$ cat config.mk
export PLATFORM = ihp-sg13g2
export DESIGN_NAME = adder_tree_accum
export DESIGN_NICKNAME = d
export VERILOG_FILES = /design/src/rtl/adder_tree_accum_pkg.sv /design/src/rtl/adder_tree_accum_add_node.sv /design/src/rtl/adder_tree_accum.sv
export SDC_FILE = /design/constraint.sdc
export NUM_CORES = 2
export LEC_CHECK = 0
export ABC_AREA = 0
export BUFFER_PORTS_ARGS = -buffer_cell sg13g2_buf_2
export CORE_MARGIN = 24
export CORE_UTILIZATION = 60
export CTS_CLUSTER_DIAMETER = 120
export DETAILED_ROUTE_END_ITERATION = 10
export GPL_TIMING_DRIVEN = 0
export PLACE_DENSITY_LB_ADDON = 0.15
export SKIP_LAST_GASP = 1
export SYNTH_ARGS = -nofsm -noshare
export SYNTH_HDL_FRONTEND = slang
export SYNTH_HIERARCHICAL = 1
export SYNTH_SLANG_ARGS = --single-unit
$ cat constraint.sdc
create_clock -name clk -period 2.9 [get_ports clk]
set_input_delay 0.58 -clock clk [delete_from_list [all_inputs] [get_ports clk]]
set_output_delay 0.58 -clock clk [all_outputs]
set_load 0.005 [all_outputs]
$ cat src/rtl/adder_tree_accum_pkg.sv
// Shared constants, tag type and helper functions for the pipelined adder tree
// and its row accumulator.
package adder_tree_accum_pkg;

    localparam int DEFAULT_DATA_W = 64;
    localparam int DEFAULT_NUM_IN = 16;
    localparam int DEFAULT_CNT_W  = 16;

    // Per-beat control that travels down the tree beside the data.
    typedef struct packed {
        logic last;
        logic acc_en;
    } beat_tag_t;

    function automatic int clog2(input int value);
        int r;
        r = 0;
        while ((1 << r) < value) begin
            r++;
        end
        return r;
    endfunction

    // Two's-complement add overflow: operands agree in sign, result does not.
    function automatic logic add_ovf(input logic sign_a, input logic sign_b, input logic sign_s);
        return (sign_a == sign_b) && (sign_s != sign_a);
    endfunction

endpackage

$ cat src/rtl/adder_tree_accum_add_node.sv
// One registered node of the reduction tree: wrapping add, signed-overflow
// detection OR-ed with the children's flags, and a valid bit.
module add_node
    import adder_tree_accum_pkg::*;
#(
    parameter int DATA_W = DEFAULT_DATA_W
) (
    input  logic              clk,
    input  logic              rst,
    input  logic [DATA_W-1:0] a,
    input  logic [DATA_W-1:0] b,
    input  logic              vld_in,
    input  logic              ovf_in,
    output logic [DATA_W-1:0] sum,
    output logic              vld_out,
    output logic              ovf_out
);

    logic [DATA_W-1:0] sum_d;
    logic [DATA_W-1:0] sum_q;
    logic              ovf_d;
    logic              ovf_q;
    logic              vld_q;

    always_comb begin
        sum_d = a + b;
        ovf_d = ovf_in | add_ovf(a[DATA_W-1], b[DATA_W-1], sum_d[DATA_W-1]);
    end

    always_ff @(posedge clk) begin
        if (rst) begin
            sum_q <= '0;
            ovf_q <= 1'b0;
            vld_q <= 1'b0;
        end else begin
            sum_q <= sum_d;
            ovf_q <= ovf_d;
            vld_q <= vld_in;
        end
    end

    assign sum     = sum_q;
    assign vld_out = vld_q;
    assign ovf_out = ovf_q;

endmodule

$ cat src/rtl/adder_tree_accum.sv
// Fully pipelined NUM_IN-operand signed reduction tree followed by a one-cycle
// row accumulator that emits either per-beat sums or multi-beat row totals.
module adder_tree_accum
    import adder_tree_accum_pkg::*;
#(
    parameter int DATA_W = DEFAULT_DATA_W,
    parameter int NUM_IN = DEFAULT_NUM_IN,
    parameter int CNT_W  = DEFAULT_CNT_W
) (
    input  logic                     clk,
    input  logic                     rst,
    input  logic                     in_valid,
    input  logic                     in_last,
    input  logic                     acc_en,
    input  logic [NUM_IN*DATA_W-1:0] din,
    output logic                     out_valid,
    output logic [DATA_W-1:0]        out_sum,
    output logic [CNT_W-1:0]         out_count,
    output logic                     out_ovf
);

    localparam int LVL   = clog2(NUM_IN);
    localparam int NODES = 2*NUM_IN - 1;
    localparam int ROOT  = NODES - 1;

    localparam logic [CNT_W-1:0] CNT_ONE = CNT_W'(1);
    localparam logic [CNT_W-1:0] CNT_MAX = '1;

    if (NUM_IN < 2 || (NUM_IN & (NUM_IN - 1)) != 0) begin : g_bad_num_in
        $error("adder_tree_accum: NUM_IN must be a power of two >= 2");
    end

    // Flat node storage: leaves at 0..NUM_IN-1, then each level packed after
    // the previous one, so level k starts at 2*NUM_IN - 2*(NUM_IN >> k).
    logic [DATA_W-1:0] node_sum [NODES];
    logic              node_vld [NODES];
    logic              node_ovf [NODES];

    genvar gi;
    genvar gj;

    for (gi = 0; gi < NUM_IN; gi++) begin : g_leaf
        assign node_sum[gi] = din[gi*DATA_W +: DATA_W];
        assign node_vld[gi] = in_valid;
        assign node_ovf[gi] = 1'b0;
    end

    for (gi = 1; gi <= LVL; gi++) begin : g_lvl
        localparam int IN_BASE  = 2*NUM_IN - 2*(NUM_IN >> (gi - 1));
        localparam int OUT_BASE = 2*NUM_IN - 2*(NUM_IN >> gi);
        for (gj = 0; gj < (NUM_IN >> gi); gj++) begin : g_node
            add_node #(
                .DATA_W (DATA_W)
            ) u_node (
                .clk     (clk),
                .rst     (rst),
                .a       (node_sum[IN_BASE + 2*gj]),
                .b       (node_sum[IN_BASE + 2*gj + 1]),
                .vld_in  (node_vld[IN_BASE + 2*gj] & node_vld[IN_BASE + 2*gj + 1]),
                .ovf_in  (node_ovf[IN_BASE + 2*gj] | node_ovf[IN_BASE + 2*gj + 1]),
                .sum     (node_sum[OUT_BASE + gj]),
                .vld_out (node_vld[OUT_BASE + gj]),
                .ovf_out (node_ovf[OUT_BASE + gj])
            );
        end
    end

    beat_tag_t tag_q [LVL];

    for (gi = 0; gi < LVL; gi++) begin : g_tag
        always_ff @(posedge clk) begin
            if (rst) begin
                tag_q[gi] <= '0;
            end else if (gi == 0) begin
                tag_q[gi] <= '{last: in_last, acc_en: acc_en};
            end else begin
                tag_q[gi] <= tag_q[(gi == 0) ? 0 : gi - 1];
            end
        end
    end

    logic [DATA_W-1:0] root_sum;
    logic              root_vld;
    logic              root_ovf;
    beat_tag_t         root_tag;

    assign root_sum = node_sum[ROOT];
    assign root_vld = node_vld[ROOT];
    assign root_ovf = node_ovf[ROOT];
    assign root_tag = tag_q[LVL-1];

    logic [DATA_W-1:0] acc_d, acc_q;
    logic [CNT_W-1:0]  row_cnt_d, row_cnt_q;
    logic              row_ovf_d, row_ovf_q;
    logic              out_valid_d, out_valid_q;
    logic [DATA_W-1:0] out_sum_d, out_sum_q;
    logic [CNT_W-1:0]  out_count_d, out_count_q;
    logic              out_ovf_d, out_ovf_q;

    logic [DATA_W-1:0] row_total;
    logic [CNT_W-1:0]  row_cnt_inc;
    logic              row_ovf_total;

    always_comb begin
        row_total     = acc_q + root_sum;
        row_cnt_inc   = (row_cnt_q == CNT_MAX) ? CNT_MAX : row_cnt_q + CNT_ONE;
        row_ovf_total = row_ovf_q | root_ovf
                      | add_ovf(acc_q[DATA_W-1], root_sum[DATA_W-1], row_total[DATA_W-1]);

        acc_d       = acc_q;
        row_cnt_d   = row_cnt_q;
        row_ovf_d   = row_ovf_q;
        out_valid_d = 1'b0;
        out_sum_d   = out_sum_q;
        out_count_d = out_count_q;
        out_ovf_d   = out_ovf_q;

        if (root_vld) begin
            if (!root_tag.acc_en) begin
                // Stand-alone beat: the open row is left exactly as it was.
                out_valid_d = 1'b1;
                out_sum_d   = root_sum;
                out_count_d = CNT_ONE;
                out_ovf_d   = root_ovf;
            end else if (!root_tag.last) begin
                acc_d     = row_total;
                row_cnt_d = row_cnt_inc;
                row_ovf_d = row_ovf_total;
            end else begin
                out_valid_d = 1'b1;
                out_sum_d   = row_total;
                out_count_d = row_cnt_inc;
                out_ovf_d   = row_ovf_total;
                acc_d       = '0;
                row_cnt_d   = '0;
                row_ovf_d   = 1'b0;
            end
        end
    end

    always_ff @(posedge clk) begin
        if (rst) begin
            acc_q       <= '0;
            row_cnt_q   <= '0;
            row_ovf_q   <= 1'b0;
            out_valid_q <= 1'b0;
            out_sum_q   <= '0;
            out_count_q <= '0;
            out_ovf_q   <= 1'b0;
        end else begin
            acc_q       <= acc_d;
            row_cnt_q   <= row_cnt_d;
            row_ovf_q   <= row_ovf_d;
            out_valid_q <= out_valid_d;
            out_sum_q   <= out_sum_d;
            out_count_q <= out_count_d;
            out_ovf_q   <= out_ovf_d;
        end
    end

    assign out_valid = out_valid_q;
    assign out_sum   = out_sum_q;
    assign out_count = out_count_q;
    assign out_ovf   = out_ovf_q;

endmodule

Word-level counts from Yosys, hierarchy flattened
Memories as Yosys holds them, arrays and structs flattened.
Index checks and enable logic that the tools add are counted.
{ "word_totals": {"regBits": 1142, "ram_bits": 8, "in_bits": 1029, "out_inout_bits": 82, "word_cells": 152, "n_memories": 1} }
{ "op_classes": {"add_sub_neg": 17, "eq_ne": 34, "n_mux": 19, "bitwise": 21, "n_reduce_logical": 19} }
{ "memory_table": {"columns": ["name", "words", "word_bits", "rd", "rd_ports_with_merged_regs", "write_ports", "line_no", "rtl"], "rows": [
  ["tag_q", 4, 2, 4, 0, 4, "adder_tree_accum.sv:68", "beat_tag_t tag_q [LVL];"]
]} }
{ "ops": {"columns": ["operator", "count"], "rows": [
  ["64-bit adder", 16],
  ["64-bit 2-to-1 mux", 3],
  ["16-bit 2-to-1 mux", 4],
  ["1-bit OR", 20],
  ["16-bit by 1-bit adder with 16-bit output, second input constant", 1],
  ["1-bit == test", 16],
  ["16-bit == test, second input constant", 1],
  ["1-bit logical AND", 16],
  ["1-bit != test", 16],
  ["1-bit 2-to-1 mux", 8],
  ["2-bit 2-to-1 mux", 4],
  ["2-bit AND reduction", 2],
  ["2-bit by 1-bit != test with 1-bit output, second input constant", 1],
  ["2-bit OR reduction", 1],
  ["1-bit NOT", 1]
]} }

Logic depth before layout (Yosys ltp)
{ "logic_depth": {"ltp_word": 6, "depth_mapped": 27} }

Modules after synthesis
The synthesis kept the hierarchy.
{ "modules_own_cells": {"columns": ["mod", "n_inst", "cells_per_inst", "area_per_inst_um2"], "rows": [
  ["add_node", 15, 800, 10537.6],
  ["adder_tree_accum", 1, 1799, 23771.2]
]} }

Worst setup path before layout
No wires, ideal clock.
{ "synth_timing": {"path_type": "input -> register", "startpoint": "input din[70]", "endpoint": "register g_lvl[1].g_node[0].u_node.ovf_q", "setup_ns": 0.123, "arrival_time_ns": 2.562, "required_ns": 2.777, "setup_slack_ns": 0.215, "path_stages": 17, "n_path_buf": 2, "path_cell_list": "a21o_1 -> a221oi_1 -> o21ai_1 -> nand3_1 -> nand3_1 -> buf_4 -> a21o_2 -> a221oi_1 -> o21ai_1 -> a221oi_1 -> o21ai_1 -> buf_4 -> a22oi_1 -> nor2b_1 -> o21ai_1 -> mux2_1 -> a21oi_1"} }
{ "synth_via": {"elab_chain_len": 3} }
{ "synth_lines": {"columns": ["element", "line_no", "rtl"], "rows": [
  ["start: declaration", "adder_tree_accum.sv:15", "input logic [NUM_IN*DATA_W-1:0] din,"],
  ["64-bit adder", "adder_tree_accum_add_node.sv:26", "sum_d = a + b;"],
  ["1-bit != test", "adder_tree_accum_pkg.sv:26", "return (sign_a == sign_b) && (sign_s != sign_a);"],
  ["1-bit logical AND", "adder_tree_accum_pkg.sv:26", null],
  ["end signal: assignment", "adder_tree_accum_add_node.sv:37", "ovf_q <= ovf_d;"],
  ["end: declaration", "adder_tree_accum_add_node.sv:22", "logic ovf_q;"]
]} }
Every way passes these cells.
A chain may end at the register's enable or synchronous reset.

Worst setup path in the final report
{ "layout_timing": {"startpoint": "input din[514]", "endpoint": "register g_lvl[1].g_node[4].u_node.sum_q[2]"} }
{ "layout_via": {"elab_chain_len": 1} }
{ "layout_lines": {"columns": ["element", "line_no", "rtl"], "rows": [
  ["64-bit adder", "adder_tree_accum_add_node.sv:26", null],
  ["end signal: assignment", "adder_tree_accum_add_node.sv:36", "sum_q <= sum_d;"],
  ["end: declaration", "adder_tree_accum_add_node.sv:20", "logic [DATA_W-1:0] sum_q;"]
]} }
Every way passes these cells.

==> results by group <==
Placed design
  – Port Buffer Count: 749
  – Gpl congestion: 0.6141
  – DP Worst Slack: -1.854 ns
  – Hpwl dp: roughly 360000 um

Final layout
  – NumNets Final: 17470
  – P&R area growth vs syn: 16.62%
  – Layout cell share with drive strength beyond 1: under 10%

Run status
  – Status: finished, violations left
  – Failing checks: fanout limit, setup timing

Floorplanning
  – Chip width: 598.5 um
  – Die ar.: around 360000 um^2
  – Die Height: 598.5 um
  – # IOs: 1111
  – Rows: around 140
  – TAP cells: 0
  – Core Region: 299400 um^2
  – Initial core utilization: 60.73%

Synth
  – FF+latch count, synth: between 1000 and 1500
  – Synth unique cells: 40
  – Post-synthesis sequential area ratio: 31.28%
  – Syn avg cell area: between 10 and 15 um^2
  – Synth Warn #: 18
  – Synthesized area: around 180000 um^2
  – Cell count after synthesis: 13800
  – Ys flop type: dfrbpq_1

Timing
  – Max-fanout violation count: 1
  – Period minus WS final: 3.572 ns
  – Final Hold Violating Endpoints: 0
  – Worst slew pin tran: 0.7667 ns
  – RSZ-0062 raised after global routing: true
  – Worst slew margin: 69.42%
  – Fmax: 279.9 MHz
  – Finish-stage setup viols: 12
  – Max Slew Vio Count: 0
  – Worst Skew: 0.01901 ns
  – PnR worst setup slack: -0.6725 ns
  – Tcrit/Tclk final: 123.2%

Critical path
  – WS Path Type: input pin to flop
  – CP arrival: 3.87 ns
  – Req. time, crit path: 3.19 ns
  – Critical Path Most Common Cell: buf_1
  – Critical-path top delay cell: xor2_1
  – Critical path endpoint category: flop
  – Worst Setup Start Kind: input pin
  – Max FO, Critical Path: 3
  – Max stage delay on crit path: 0.30 ns

GRT
  – Gr usage total: 14.87%
  – Initial antenna violation count: 8
  – Vias in the first global route: 93290
  – Global-route wire length before repair: 640800 um
  – Largest net degree at the start of global routing: 17
  – Grt ovf: 0

Clock network
  – CTS tree: done
  – Clock buffer count from CTS: roughly 200
  – Total clock sinks: 1161
  – Worst-path clk slew: 0.02 ns
  – CTS max path bufs: 4
  – CTS root buf: buf_16
  – Clk Latency, worst-skew pair: roughly 0.44 ns
  – CTS H-tree lvls: 5

Drt
  – Initial drt markers: about 6400
  – Routed Antenna Nets: 0
  – DRT Pass-1 Iters: 7
  – DR WL/cell: 26.59 um
  – DR DRC count: 0
  – Routed vias: 98530
  – Highest metal used: Metal5
  – Metal3 wire len: 203100 um
  – DR WL Metal4: 21360 um
  – Vias per inst: a little under 6
  – WL Metal2: around 210000 um
  – Routed wire length: 438900 um

Min path
  – Worst hold path type: flop to flop

Flow run
  – Reported max-cap violation count: 0

Power
  – Leak: 6592 nW
  – Peak VDD IR: 17.84 mV
  – Total Power: 57.67 mW
  – PD cells: 272.0 nW/um^2
synth_stat cells, types with 51 or more instances:
cell type  instances  area [um^2]
dfrbpq_1        1161        56880
xor2_1           818        11870
inv_1            737         4012
buf_8            137         3231
buf_1            791         5741
o21ai_1         1318        11960
a21oi_1          905         8210
nor2_1          2011        14600
a21o_1           366         4648
xnor2_1         1257        18250
nor4_1           120         1306
buf_2            141         1279
and2_1           304         2758
mux2_1            56         1016
nor3_1           311         2821
nor2b_1          356         3230
a221oi_1         263         3817
nand2_1          808         5864
or2_1            256         2322
nand3_1          467         4237
nand2b_1         221         2005
nand4_1          264         2874
a22oi_1          255         2766
and3_1           141         1791
buf_4             51        740.3
cell usage in the layout (no fill, tap or decap), types with 21 or more instances in the layout:
cell / Yosys / final
a21oi_2: 46 / 74
a21oi_1: 905 / 877
nand2b_1: 221 / 221
dfrbpq_1: 1161 / 1134
a21o_1: 366 / 363
mux2_1: 56 / 55
tiehi: 16 / 1161
nand2_1: 808 / 805
buf_4: 51 / 57
inv_1: 737 / 737
nor2_2: 17 / 35
buf_1: 791 / 1285
o21ai_1: 1318 / 1318
dfrbpq_2: 0 / 27
buf_8: 137 / 154
or2_1: 256 / 256
a221oi_1: 263 / 263
buf_16: 0 / 218
xnor2_1: 1257 / 1257
nor3_2: 1 / 21
or2_2: 30 / 30
a22oi_1: 255 / 255
nand3b_1: 48 / 48
nor2_1: 2011 / 1993
antennanp: 0 / 48
a21o_2: 30 / 33
and2_1: 304 / 300
nand3_1: 467 / 467
nor3_1: 311 / 291
xor2_1: 818 / 818
nor4_1: 120 / 102
and3_1: 141 / 141
nor2b_1: 356 / 356
nand4_1: 264 / 264
buf_2: 141 / 911
or3_1: 42 / 42
sequential cells by signal, indices dropped and copies added, names as in the netlist:
signal / count
acc_q: 64
g_lvl.g_node.u_node/ovf_out: 15
g_lvl.g_node.u_node/sum: 960
g_lvl.g_node.u_node/vld_out: 15
out_count: 16
out_ovf: 1
out_sum: 64
out_valid: 1
row_cnt_q: 16
row_ovf_q: 1
tag_q: 8
timing repair:
action,CTS,global route
gates resized for setup,38,149
endpoints found under the setup margin,107,161
endpoints found under the hold margin,0,0
setup buffers,110,249
hold buffers,0,0
pin swaps,77,265
cell families after synthesis:
family / share of synthesized area (%)
AO/OA/AOI/OAI: 17.87
XOR/XNOR: 16.56
buffers and inverters: 8.251
flip-flops: 31.28
multiplexers: 0.5588
other: 0.06785
AND/OR/NAND/NOR: 25.40
through the flow:
step	setup TNS (ns)	util, %	hold WS (ns)	instance area [um^2]	instances
after floorplan	0	-	0.2464	190200	14950
after global placement	-78.30	65.79	0.2484	197000	15700
after detailed placement	-84.72	66.30	0.2566	198500	15910
after CTS	-3.676	69.85	0.1956	209200	16230
final	-2.487	70.82	0.2602	212100	16510
after global routing	-7.582	70.82	0.1960	212000	16500
final cells by class:
class,count,area (um^2)
clock inverter,1,10.89
timing repair buffer,1302,11550
clock buffer,210,9504
buffer,1113,10890
multi-input combinational,10760,110400
sequential,1161,56930
fill,15080,87360
antenna,48,261.3
tie,1169,8484
inverter,737,4012
metal layers:
| metal | up-vias | GRT usage [%] |
|---|---|---|
| Metal1 | 51030 | - |
| Metal2 | 44320 | 34.02 |
| Metal3 | 3105 | 25.49 |
| Metal4 | 72 | 0.5253 |
| Metal5 | - | 0.1950 |
worst max-delay path: cells and delay by family:
| kind | cells | cell delay (ns) |
|---|---|---|
| AND/OR/NAND/NOR | 1 | 0.08 |
| XOR/XNOR | 2 | 0.43 |
| buffers and inverters | 34 | 2.76 |
final timing paths:
| kind | startpoint | to | slack, ns | cells after the start |
|---|---|---|---|---|
| worst min register to register | tag_q[0][0] | tag_q[1][0] | 0.26 | 1 |
| worst min-delay path | tag_q[0][0] | tag_q[1][0] | 0.26 | 1 |
| worst max-delay path | din[514] | g_lvl[1].g_node[4].u_node/sum[2] | -0.67 | 37 |
| worst max register to register | g_lvl[1].g_node[5].u_node/sum[6] | g_lvl[2].g_node[2].u_node/sum[61] | 0.04 | 18 |
report_power, final:
part,internal (mW),switching (mW)
clock,10.5,5.16
combinational,6.43,9.01
sequential,25.1,1.51
total,42.0,15.7
No activity file was read; power rests on OpenSTA's default activity.
